`src/rtl/rpn_sequencer.sv`:
```
// RPN program sequencer: replays a stored program as one push/op command per
// step to the stack calculator, tracking stack depth to refuse unsafe commands.
module rpn_sequencer #(
  parameter int PROG_DEPTH = 64,
  parameter int ADDR_W     = 6,
  parameter int STK_MAX    = 1024
) (
  input  logic               step,
  input  logic               nrst,
  input  logic               start,
  input  logic               prog_we,
  input  logic [ADDR_W-1:0]  prog_addr,
  input  logic [17:0]        prog_wdata,
  input  logic signed [15:0] stk_top,
  output logic               push,
  output logic [1:0]         op,
  output logic signed [15:0] d,
  output logic               busy,
  output logic               done,
  output logic               error,
  output logic [1:0]         err_code,
  output logic signed [15:0] result,
  output logic [ADDR_W-1:0]  pc
);

  typedef enum logic [1:0] {S_IDLE, S_RUN, S_DONE, S_ERR} state_t;

  localparam logic [10:0]       DEPTH_MAX = 11'(STK_MAX);
  localparam logic [ADDR_W-1:0] PC_LAST   = ADDR_W'(PROG_DEPTH - 1);

  state_t             state_q, state_d;
  logic [ADDR_W-1:0]  pc_q, pc_d;
  logic [10:0]        depth_q, depth_d;
  logic signed [15:0] result_q, result_d;
  logic [1:0]         err_q, err_d;

  logic [17:0] mem_q [PROG_DEPTH];
  logic [17:0] instr;
  logic [1:0]  opc;
  logic [15:0] pay;
  logic        ok, fault;
  logic [1:0]  fcode;

  // Program store is not reset; writes are locked out while executing.
  always_ff @(posedge step) begin
    if (prog_we && state_q != S_RUN) mem_q[prog_addr] <= prog_wdata;
  end

  assign instr = mem_q[pc_q];
  assign opc   = instr[17:16];
  assign pay   = instr[15:0];

  always_ff @(posedge step or negedge nrst) begin
    if (!nrst) begin
      state_q  <= S_IDLE;
      pc_q     <= '0;
      depth_q  <= '0;
      result_q <= '0;
      err_q    <= '0;
    end else begin
      state_q  <= state_d;
      pc_q     <= pc_d;
      depth_q  <= depth_d;
      result_q <= result_d;
      err_q    <= err_d;
    end
  end

  always_comb begin
    state_d  = state_q;
    pc_d     = pc_q;
    depth_d  = depth_q;
    result_d = result_q;
    err_d    = err_q;
    push     = 1'b0;
    op       = 2'd0;
    d        = '0;
    ok       = 1'b0;
    fault    = 1'b0;
    fcode    = 2'd0;
    case (state_q)
      S_RUN: begin
        // ok marks an instruction that issued (or NOP) and may advance pc.
        case (opc)
          2'b00: begin
            if (depth_q == DEPTH_MAX) begin
              fault = 1'b1;
              fcode = 2'd2;
            end else begin
              push    = 1'b1;
              d       = pay;
              depth_d = depth_q + 11'd1;
              ok      = 1'b1;
            end
          end
          2'b01: begin
            case (pay[1:0])
              2'd0: ok = 1'b1;
              2'd1: begin
                if (depth_q == 11'd0) begin
                  fault = 1'b1;
                  fcode = 2'd1;
                end else begin
                  op = 2'd1;
                  ok = 1'b1;
                end
              end
              default: begin
                if (depth_q < 11'd2) begin
                  fault = 1'b1;
                  fcode = 2'd1;
                end else begin
                  op      = pay[1:0];
                  depth_d = depth_q - 11'd1;
                  ok      = 1'b1;
                end
              end
            endcase
          end
          2'b10: begin
            if (depth_q == 11'd0) begin
              fault = 1'b1;
              fcode = 2'd1;
            end else begin
              result_d = stk_top;
              state_d  = S_DONE;
            end
          end
          default: begin
            fault = 1'b1;
            fcode = 2'd3;
          end
        endcase
        if (fault) begin
          state_d = S_ERR;
          err_d   = fcode;
        end else if (ok) begin
          // Falling off the end of the program is a runaway, never a wrap.
          if (pc_q == PC_LAST) begin
            state_d = S_ERR;
            err_d   = 2'd3;
          end else begin
            pc_d = pc_q + ADDR_W'(1);
          end
        end
      end
      default: begin
        if (start) begin
          state_d = S_RUN;
          pc_d    = '0;
          err_d   = 2'd0;
        end
      end
    endcase
  end

  assign busy     = (state_q == S_RUN);
  assign done     = (state_q == S_DONE);
  assign error    = (state_q == S_ERR);
  assign err_code = err_q;
  assign result   = result_q;
  assign pc       = pc_q;

endmodule

```
`config.mk`:
```
export PLATFORM = ihp-sg13g2
export DESIGN_NAME = rpn_sequencer
export DESIGN_NICKNAME = d
export VERILOG_FILES = /design/src/rtl/rpn_sequencer.sv
export SDC_FILE = /design/constraint.sdc
export NUM_CORES = 1
export LEC_CHECK = 0
export BUFFER_PORTS_ARGS = -buffer_cell sg13g2_buf_2
export CAP_MARGIN = 10
export CELL_PAD_IN_SITES_DETAIL_PLACEMENT = 1
export CELL_PAD_IN_SITES_GLOBAL_PLACEMENT = 2
export CORE_MARGIN = 20
export CORE_UTILIZATION = 30
export DETAILED_ROUTE_END_ITERATION = 12
export GPL_ROUTABILITY_DRIVEN = 1
export GPL_TIMING_DRIVEN = 0
export HOLD_SLACK_MARGIN = 0.02
export PLACE_DENSITY = 0.55
export SYNTH_ARGS = -nofsm -noshare
export SYNTH_HDL_FRONTEND = slang
export SYNTH_SLANG_ARGS = --single-unit
```
`constraint.sdc`:
```
create_clock -name step -period 2.4 [get_ports step]
set_input_delay 0.48 -clock step [delete_from_list [all_inputs] [get_ports step]]
set_output_delay 0.48 -clock step [all_outputs]
set_load 0.01 [all_outputs]
```
==> flow_summary_export.csv, run 1 <==
group,metric,value,unit
drt,antenna_left,0,
drt,drt_iter0_markers,1487,
pwr,leakage,13500,nW
global_route,grt-ovfl-total,0,
clock_network,clkSinkCount,1189,
synth,synth_top_flop_cell,"dfrbpq_1",
placement,gp_congestion,0.459,
clock_network,cts_buffer_depth,4,
sta,setup_ws,-948,ps
setup_path,cp.required,1920,ps
die,start_util,0.302,
die,ios,90,
synth,netlist_top_cells_count,"mux2_1 (1,207), dfrbpq_1 (1,189), mux4_1 (352), buf_1 (213), buf_2 (163)",
setup_path,path_cells,"buf_8 -> buf_4 -> buf_8 -> buf_2 -> buf_2 -> buf_2 -> buf_1 -> buf_1 -> mux4_1 -> nor2b_2 -> buf_2",
die,coreArea,0.331,mm²
die,dieHeight,617,µm
die,taps,0,
synth,syn_area_per_cell,28.9,µm²
sta,finalSetupViolCount,39,
synth,synth.area.top_cells,"dfrbpq_1 (58%), mux2_1 (22%), mux4_1 (13%), buf_1 (1.5%), buf_2 (1.5%)",
drt,wl_metal3,130000,µm
sta,slew_viol_final,0,
setup_path,cp_slowest_stage_delay,410,ps
die,die-area,0.381,mm²
die,die_x,617,µm
synth,ys_seq_elements,1189,
pwr,powerDensity,561,mW/mm²
global_route,grtUsageTotal,0.0972,
drt,wl_metal4,5750,µm
setup_path,end_kind,"primary output",
setup_path,critPathMaxFanout,8,
setup_path,crit_type,"register to primary output",
sta,clock_skew,13.6,ps
synth,synth_cell_types,35,
drt,dr.pass1.iters,5,
sta,rsz0062_at_grt,"true",
sta,tightest_slew,491,ps
clock_network,clk_latency,440,ps
global_route,grt_pass1_vias,36500,
clock_network,cts_tree,"done",
drt,finalWirelength,292000,µm
drt,vias,33000,
placement,numPortBuffers,64,
drt,wire_per_inst,54.9,µm
sta,finalHoldViolCount,0,
pwr,ir_worst_vdd,9.08,mV
cells_and_area,layout-drive-gt1-share,0.151,
synth,syn-cell-area,0.100,mm²
drt,wirelength_metal2,156000,µm
job,maxCapViolations,0,
sta,min_period,3350,ps
global_route,grt_pass1_wl,386000,µm
synth,ys_warn_count,1,
drt,routed_via_density,6.21,
clock_network,clk_pin_slew,30,ps
cells_and_area,fin_nets,5345,
sta,slew_headroom,0.804,
setup_path,critical_path_buf_inv_count,9,
global_route,grt_max_degree,17,
synth,syn_inst,3458,
sta,clock.fmax,299,MHz
sta,final.setup.tns,-20370,ps
clock_network,htree_levels,5,
sta,finalCritPeriodShare,1.39,
synth,seq_area_frac_synth,0.583,
setup_path,slowest_stage,"buf_1",
clock_network,root_buffer,"buf_16",
setup_path,cp_top_family,"buffers and inverters",
synth,synth_top_area_cell,"dfrbpq_1",
placement,dp_hpwl,235000,µm
run_status,outcome,"finished, violations left",
synth,synth.top_cell.area_share,0.583,
sta,drv_fanout,2,
die,num_rows,152,
synth,yosysMostFrequentCell,"mux2_1",
global_route,antenna_found_initial,6,
setup_path,crit_path_frequent_cell,"buf_2",
placement,place_ws,-4590,ps
worst_hold_path,worst_hold_path_type,"primary input to register",
run_status,violations,"fanout limit, setup timing",
setup_path,cp.arrival,2870,ps
cells_and_area,syn_to_final_growth,25.0,%
clock_network,cts_buffers,198,
drt,drc,0,
setup_path,cp-start-kind,"register",
==> kinds of logic after synthesis <==
family | synth area share
flip-flops | 0.583
other | 0.0000726
AND/OR/NAND/NOR | 0.0200
multiplexers | 0.353
AO/OA/AOI/OAI | 0.00529
XOR/XNOR | 0.00174
buffers and inverters | 0.0372
==> through the flow <==
stage               instance area [µm²]  hold WS (ps)  total power [mW]  utilization  std cells
floorplan                        108000           267              42.6            -       4609
global placement                 109000           284              47.6        0.329       4673
detailed placement               111000           291              48.6        0.336       5026
CTS                              125000          61.2              70.4        0.376       5299
global route                     125000          54.6              72.4        0.377       5311
finish                           125000           232              70.2        0.377       5314
==> routing by layer <==
metal / part of all wire / global-route usage / up-vias
Metal5: 0 / 0 / -
Metal4: 0.020 / 0.00362 / 0
Metal3: 0.45 / 0.158 / 352
Metal2: 0.54 / 0.234 / 16000
Metal1: - / - / 16700
==> cells in the final DEF (no fill, tap or decap), types with 4 or more instances in the layout <==
master,Yosys,routed
mux2_1,1207,1204
dfrbpq_1,1189,1187
tiehi,1,1152
buf_2,163,362
buf_1,213,354
mux4_1,352,352
buf_16,7,267
buf_4,9,73
nor2_1,77,71
buf_8,8,46
nand2_1,50,43
a22oi_1,16,16
nand2_2,8,15
nand3_1,14,14
a21oi_1,18,14
and2_1,14,13
nor2b_1,23,12
o21ai_1,12,12
nand2b_1,11,11
nor2b_2,0,11
xnor2_1,11,11
inv_1,11,9
nor3_1,10,7
nor2_2,1,7
nand4_1,6,6
a221oi_1,4,4
a21oi_2,0,4
==> path summary, 6_finish.rpt <==
kind	startpoint	endpoint	slack, ps	cells past startpoint
setup / recovery	pc[3]$_DFFE_PN0P_	d[5]	-950	11
setup reg to reg	pc[3]$_DFFE_PN0P_	depth_q[6]$_DFFE_PN0P_	-350	19
min in group asynchronous	nrst	result[6]$_DFFE_PN0P_	550	3
hold / removal	stk_top[14]	result[14]$_DFFE_PN0P_	230	2
max in group asynchronous	nrst	result[15]$_DFFE_PN0P_	1500	4
hold reg to reg	depth_q[7]$_DFFE_PN0P_	depth_q[7]$_DFFE_PN0P_	290	1
==> state kept, by name (all words and copies together) (netlist names) <==
register,flops
mem_q,1152
result,16
depth_q,11
pc,6
err_code,2
state_q,2
==> cell type report <==
class,count,area [µm²]
fillers,20800,207000
flip-flops and latches,1189,58300
multi-input cells,1857,38200
clock buffers,210,9500
tie cells,1152,8360
repair buffers,493,6160
plain buffers,399,4450
inverters,11,78.0
diodes,3,16.3
==> power breakdown <==
| part | switching, mW | internal, mW |
|---|---|---|
| sequential | 0.999 | 31.0 |
| clock | 6.66 | 12.7 |
| combinational | 7.83 | 10.9 |
| total | 15.5 | 54.7 |
==> repair_timing <==
action / in CTS / in global routing
setup buffers: 64 / 12
setup endpoints to repair: 550 / 483
hold buffers: 0 / 0
gates resized for setup: 499 / 60
pin swaps: 16 / 4
No activity file was read; power rests on OpenSTA's default activity.
==> inputs of run 2 (changes only) <==
--- a/config.mk
+++ b/config.mk
@@ -19,3 +19,4 @@
 export SYNTH_ARGS = -nofsm -noshare
 export SYNTH_HDL_FRONTEND = slang
 export SYNTH_SLANG_ARGS = --single-unit
+export TNS_END_PERCENT = 20
==> run 2 against run 1 <==
Effect of this change:
- fmax barely moved
- hold slack improved by 2.1 ps
- combinational power barely moved
- the flow still finishes with violations (fanout limit, setup timing)
- sequential share of layout area barely moved
- largest power group unchanged
==> flow_summary_export.csv, run 2 (same netlist as run 1, synthesis figures left out) <==
group,metric,value,unit
sta,finalCritPeriodShare,1.40,
sta,slew_viol_final,0,
global_route,grt_pass1_vias,36400,
cells_and_area,largest_reg_flops,1152,
global_route,grt-busiest-layer,"Metal2",
sta,clock.fmax,299,MHz
pwr,internal_power,54.7,mW
cells_and_area,syn_to_final_growth,25.0,%
pwr,powerDensity,561,mW/mm²
pwr,power_switching,15.5,mW
worst_hold_path,whs_endpoint,"result[14]$_DFFE_PN0P_",
sta,clock_skew,12.4,ps
drt,finalWirelength,292000,µm
pwr,leakage,13500,nW
sta,whs,234,ps
setup_path,critical_path_buf_inv_count,8,
job,maxCapViolations,0,
clock_network,cts_buffer_depth,4,
drt,vias,33100,
setup_path,r2r_cells,18,
sta,tightest_slew,482,ps
sta,final.setup.tns,-20130,ps
setup_path,cp.arrival,2870,ps
placement,numPortBuffers,64,
global_route,grtUsagemetal2,0.234,
worst_hold_path,worst_hold_path_type,"primary input to register",
cells_and_area,fin_cells,5317,
setup_path,crit_type,"register to primary output",
drt,drt_iter0_markers,1525,
global_route,grtUsagemetal3,0.158,
global_route,grtUsageTotal,0.0972,
die,dieHeight,617,µm
worst_hold_path,hold_start,"stk_top[14]",
placement,gp_congestion,0.459,
pwr,seqPwrFrac,0.456,
placement,dp_cells,5026,
global_route,globalRoutemetal4Util,0.00362,
setup_path,path_cells,"buf_1 -> inv_1 -> buf_4 -> buf_2 -> buf_8 -> buf_2 -> buf_4 -> mux4_1 -> mux4_1 -> nor2b_2 -> buf_2",
pwr,switching_share,0.221,
clock_network,cts_buffers,198,
clock_network,cts_tree,"done",
setup_path,cp_top_family,"buffers and inverters",
cells_and_area,register_area,0.0583,mm²
pwr,ir_worst_vdd,9.05,mV
placement,place_ws,-4590,ps
drt,antenna_left,0,
pwr,clkPwrFrac,0.276,
cells_and_area,fin_nets,5347,
cells_and_area,final_common_cell,"mux2_1",
run_status,outcome,"finished, violations left",
setup_path,critPathMaxFanout,8,
setup_path,cp-start-kind,"register",
sta,min_period,3350,ps
sta,slew_headroom,0.808,
cells_and_area,layout-drive-gt1-share,0.151,
die,taps,0,
global_route,antenna_found_initial,6,
pwr,pwr-share-comb,0.267,
sta,setup_ws,-949,ps
cells_and_area,fin_util,0.377,
global_route,grt_max_degree,17,
sta,rsz0062_at_grt,"true",
setup_path,crit_path_frequent_cell,"buf_2",
clock_network,clkSinkCount,1189,
run_status,violations,"fanout limit, setup timing",
cells_and_area,multi_input_area,0.0381,mm²
clock_network,root_buffer,"buf_16",
drt,dr.pass1.iters,5,
die,ios,90,
die,start_util,0.302,
global_route,grt_pass1_wl,385000,µm
setup_path,worstReg2RegEnd,"depth_q[6]$_DFFE_PN0P_",
setup_path,timing.rr.start,"pc[1]$_DFFE_PN0P_",
clock_network,htree_levels,5,
drt,wire_per_inst,54.9,µm
sta,finalSetupViolCount,45,
cells_and_area,layout_common_cells,"mux2_1 (1,204), dfrbpq_1 (1,187), tiehi (1,152)",
cells_and_area,fillers,20800,
die,die_x,617,µm
die,die-area,0.381,mm²
die,coreArea,0.331,mm²
sta,drv_fanout,1,
sta,finalHoldViolCount,0,
setup_path,cp.required,1920,ps
drt,routed_via_density,6.22,
drt,drc,0,
setup_path,cp_slowest_stage_delay,400,ps
clock_network,clk_latency,440,ps
worst_hold_path,min_path_cells,2,
placement,dp_hpwl,235000,µm
setup_path,r2r_slack,-330,ps
setup_path,end_kind,"primary output",
clock_network,clk_pin_slew,30,ps
die,num_rows,152,
setup_path,slowest_stage,"mux4_1",
global_route,grt-ovfl-total,0,
cells_and_area,top_register,"mem_q",
==> run 2: cell types whose count changed in the layout (fill, tap and decap cells not counted) <==
cell | before | now
nor3_2 | 3 | 1
buf_4 | 73 | 76
nand2_2 | 15 | 14
nor3_1 | 7 | 9
buf_1 | 354 | 353
nand2_1 | 43 | 44
antennanp | 3 | 4
==> run 2: worst max path at each step <==
stage | depth (start not counted) | startpoint | end
final | 11 | pc[5]$_DFFE_PN0P_ | d[4]
after global routing | 16 | pc[0]$_DFFE_PN0P_ | d[14]
after CTS | 13 | pc[1]$_DFFE_PN0P_ | d[3]
after detailed placement | 18 | pc[0]$_DFFE_PN0P_ | d[7]
after global placement | 11 | pc[0]$_DFFE_PN0P_ | d[7]
after floorplan | 10 | pc[0]$_DFFE_PN0P_ | d[11]
==> run 2: timing repair <==
action                                  4_1_cts  5_1_grt
hold buffers                                  0        0
setup buffers                                64       14
resized for setup                           436      126
endpoints found under the setup margin      550      557
pin swaps                                    16        5
==> run 2: worst reg2reg max path, stage delays in order (launching register included) <==
cell and delay, ps:
dfrbpq_1 200, buf_4 100, buf_2 210, nor2b_1 90
buf_1 360, a22oi_1 170, a22oi_1 140, buf_8 130
o21ai_1 100, buf_2 120, buf_2 90, or2_1 120
buf_8 80, or4_1 220, nand2_2 90, buf_16 90
buf_4 120, o21ai_1 70, xnor2_1 100
==> run 2: layer usage <==
layer | vias to the layer above | wire length [µm]
Metal5 | - | 0
Metal4 | 0 | 5690
Metal3 | 361 | 130000
Metal2 | 16000 | 156000
Metal1 | 16700 | -
==> run 2: area by class of cell <==
type / count / area share
Inverter: 11 / 0.000624
Tie cell: 1152 / 0.0669
Sequential cell: 1189 / 0.466
Timing Repair Buffer: 495 / 0.0496
Multi-Input combinational cell: 1857 / 0.305
Clock buffer: 210 / 0.0760
Antenna cell: 4 / 0.000174
Buffer: 399 / 0.0356
==> run 2: stage by stage <==
stage | power, mW | area [µm²]
global placement | 47.6 | 109000
finish | 70.2 | 125000
detailed placement | 48.6 | 111000
CTS | 70.4 | 124000
global route | 72.4 | 125000
floorplan | 42.6 | 108000
==> run 2: power groups by stage <==
stage          Combinational (mW)  Sequential [mW]  Clock, mW
6_report                     18.8             32.0       19.4
5_1_grt                      19.9             32.2       20.3
4_1_cts                      18.9             32.0       19.5
3_5_place_dp                 16.4             32.2          0
3_3_place_gp                 15.4             32.2          0
2_1_floorplan                10.7             31.9          0
==> inputs of run 3 (changes only) <==
==> constraint.sdc (replaced) <==
create_clock -name step -period 4.05 [get_ports step]
set_input_delay 0.81 -clock step [delete_from_list [all_inputs] [get_ports step]]
set_output_delay 0.81 -clock step [all_outputs]
set_load 0.01 [all_outputs]
==> run 3 against run 2 <==
Effect of this change:
- the run ends with fanout limit unresolved
- combinational power shrank 43%
- sequential power down 41%
- wire length decreased by 0.54%
- global-route usage about the same
- via count decreased by 0.52%
- critical path depth up 2
- clock power decreased by 41%
- utilization decreased by 0.33 points
- total power fell by 41%
- worst setup slack better by 1300 ps
==> flow_summary_export.csv, run 3 (same netlist as run 1, synthesis figures left out) <==
group,metric,value,unit
sta,clock.fmax,268,MHz
job,maxCapViolations,0,
drt,finalWirelength,290000,µm
worst_hold_path,worst_hold_path_type,"register to register",
die,num_rows,152,
clock_network,clkSinkCount,1189,
die,dieHeight,617,µm
cells_and_area,final_common_cell,"mux2_1",
setup_path,cp-start-kind,"register",
clock_network,cts_buffer_depth,4,
cells_and_area,layout-drive-gt1-share,0.120,
setup_path,end_kind,"primary output",
sta,whs,292,ps
sta,drv_fanout,2,
sta,finalCritPeriodShare,0.923,
global_route,grt_pass1_vias,36300,
cells_and_area,fin_nets,5321,
sta,min_period,3740,ps
drt,routed_via_density,6.21,
clock_network,cts_tree,"done",
die,taps,0,
sta,rsz0062_at_grt,"true",
clock_network,htree_levels,5,
drt,vias,32900,
sta,finalSetupViolCount,0,
run_status,outcome,"finished, violations left",
clock_network,root_buffer,"buf_16",
sta,final.setup.tns,0,ps
die,die-area,0.381,mm²
placement,placed_area,0.111,mm²
global_route,grtUsagemetal3,0.158,
global_route,antenna_found_initial,7,
cells_and_area,top_register,"mem_q",
drt,wire_per_inst,54.8,µm
drt,drt_iter0_markers,1406,
die,start_util,0.302,
cells_and_area,design_area,0.124,mm²
clock_network,clk_pin_slew,30,ps
cells_and_area,fillers,20900,
pwr,ir_worst_vdd,6.27,mV
global_route,grtUsageTotal,0.0967,
setup_path,critPathMaxFanout,8,
global_route,grtUsagemetal2,0.232,
sta,slew_viol_final,0,
global_route,grt_max_degree,17,
sta,clock_skew,14.3,ps
sta,finalHoldViolCount,0,
setup_path,cp.arrival,2930,ps
clock_network,clk_latency,440,ps
die,coreArea,0.331,mm²
run_status,violations,"fanout limit",
drt,dr.pass1.iters,4,
pwr,post-layout-total-power,41.2,mW
die,ios,90,
setup_path,r2r_cells,20,
global_route,grt-busiest-layer,"Metal2",
setup_path,worstReg2RegEnd,"depth_q[6]$_DFFE_PN0P_",
cells_and_area,largest_reg_flops,1152,
drt,antenna_left,0,
setup_path,crit_start,"pc[3]$_DFFE_PN0P_",
pwr,powerDensity,332,mW/mm²
sta,slew_headroom,0.779,
die,die_x,617,µm
placement,gp_congestion,0.459,
setup_path,timing.rr.start,"pc[3]$_DFFE_PN0P_",
clock_network,cts_hold_buf,0,
global_route,globalRoutemetal4Util,0.00333,
setup_path,crit_type,"register to primary output",
global_route,grt_pass1_wl,384000,µm
global_route,grt-ovfl-total,0,
cells_and_area,fin_util,0.374,
placement,numPortBuffers,64,
pwr,leakage,13500,nW
cells_and_area,layout_common_cells,"mux2_1 (1,206), dfrbpq_1 (1,187), tiehi (1,152)",
sta,tightest_slew,553,ps
placement,dp_hpwl,235000,µm
setup_path,r2r_slack,1170,ps
clock_network,cts_buffers,198,
setup_path,crit_path_end,"d[15]",
drt,drc,0,
cells_and_area,syn_to_final_growth,23.9,%
setup_path,cp.required,3240,ps
[run 3: where the power goes]
group | total (mW) | switching (mW) | internal, mW
registers | 19.0 | 0.592 | 18.4
clock network | 11.5 | 3.95 | 7.53
logic | 10.7 | 4.53 | 6.19
[run 3: worst min-delay path by stage]
stage / start / endpoint / depth (start not counted)
after global placement: depth_q[7]$_DFFE_PN0P_ / depth_q[7]$_DFFE_PN0P_ / 1
final: depth_q[7]$_DFFE_PN0P_ / depth_q[7]$_DFFE_PN0P_ / 1
after detailed placement: depth_q[7]$_DFFE_PN0P_ / depth_q[7]$_DFFE_PN0P_ / 1
after global routing: mem_q[29][7]$_DFFE_PP_ / mem_q[29][7]$_DFFE_PP_ / 1
after floorplan: depth_q[7]$_DFFE_PN0P_ / depth_q[7]$_DFFE_PN0P_ / 1
after CTS: depth_q[7]$_DFFE_PN0P_ / depth_q[7]$_DFFE_PN0P_ / 1
[run 3: routing by layer]
layer / routed length [µm] / share of wire / vias up
Metal5: 0 / 0 / -
Metal4: 4760 / 0.016 / 0
Metal3: 130000 / 0.45 / 323
Metal2: 156000 / 0.54 / 15900
Metal1: - / - / 16700
[run 3: layout make-up]
class	count	area [µm²]	area share
Antenna cell	11	59.9	0.000483
Buffer	399	4360	0.0352
Clock buffer	210	9500	0.0767
Inverter	11	65.3	0.000527
Multi-Input combinational cell	1857	38100	0.307
Sequential cell	1189	58300	0.470
Tie cell	1152	8360	0.0675
Timing Repair Buffer	469	5260	0.0425
[run 3: what timing repair did]
| action | 4_1_cts | 5_1_grt |
|---|---|---|
| resized for setup | 310 | 38 |
| setup buffers | 36 | 18 |
| pin swaps | 4 | 5 |
| setup endpoints to repair | 56 | 17 |
[run 3: worst max-delay path, cell delays in order (launching register included)]
cell and delay (ps):
dfrbpq_1 190, buf_8 90, buf_4 130, buf_8 110, buf_2 150, inv_1 70
buf_2 150, buf_1 320, buf_1 440, mux4_1 370, mux2_1 140, a21oi_1 110
nor2_2 90, buf_2 110
[run 3: through the flow]
stage               worst slack (ps)  instances
floorplan                       1440       4609
global placement                -388       4673
detailed placement             -3270       5026
CTS                            -36.6       5270
global route                   -25.7       5287
finish                           313       5298
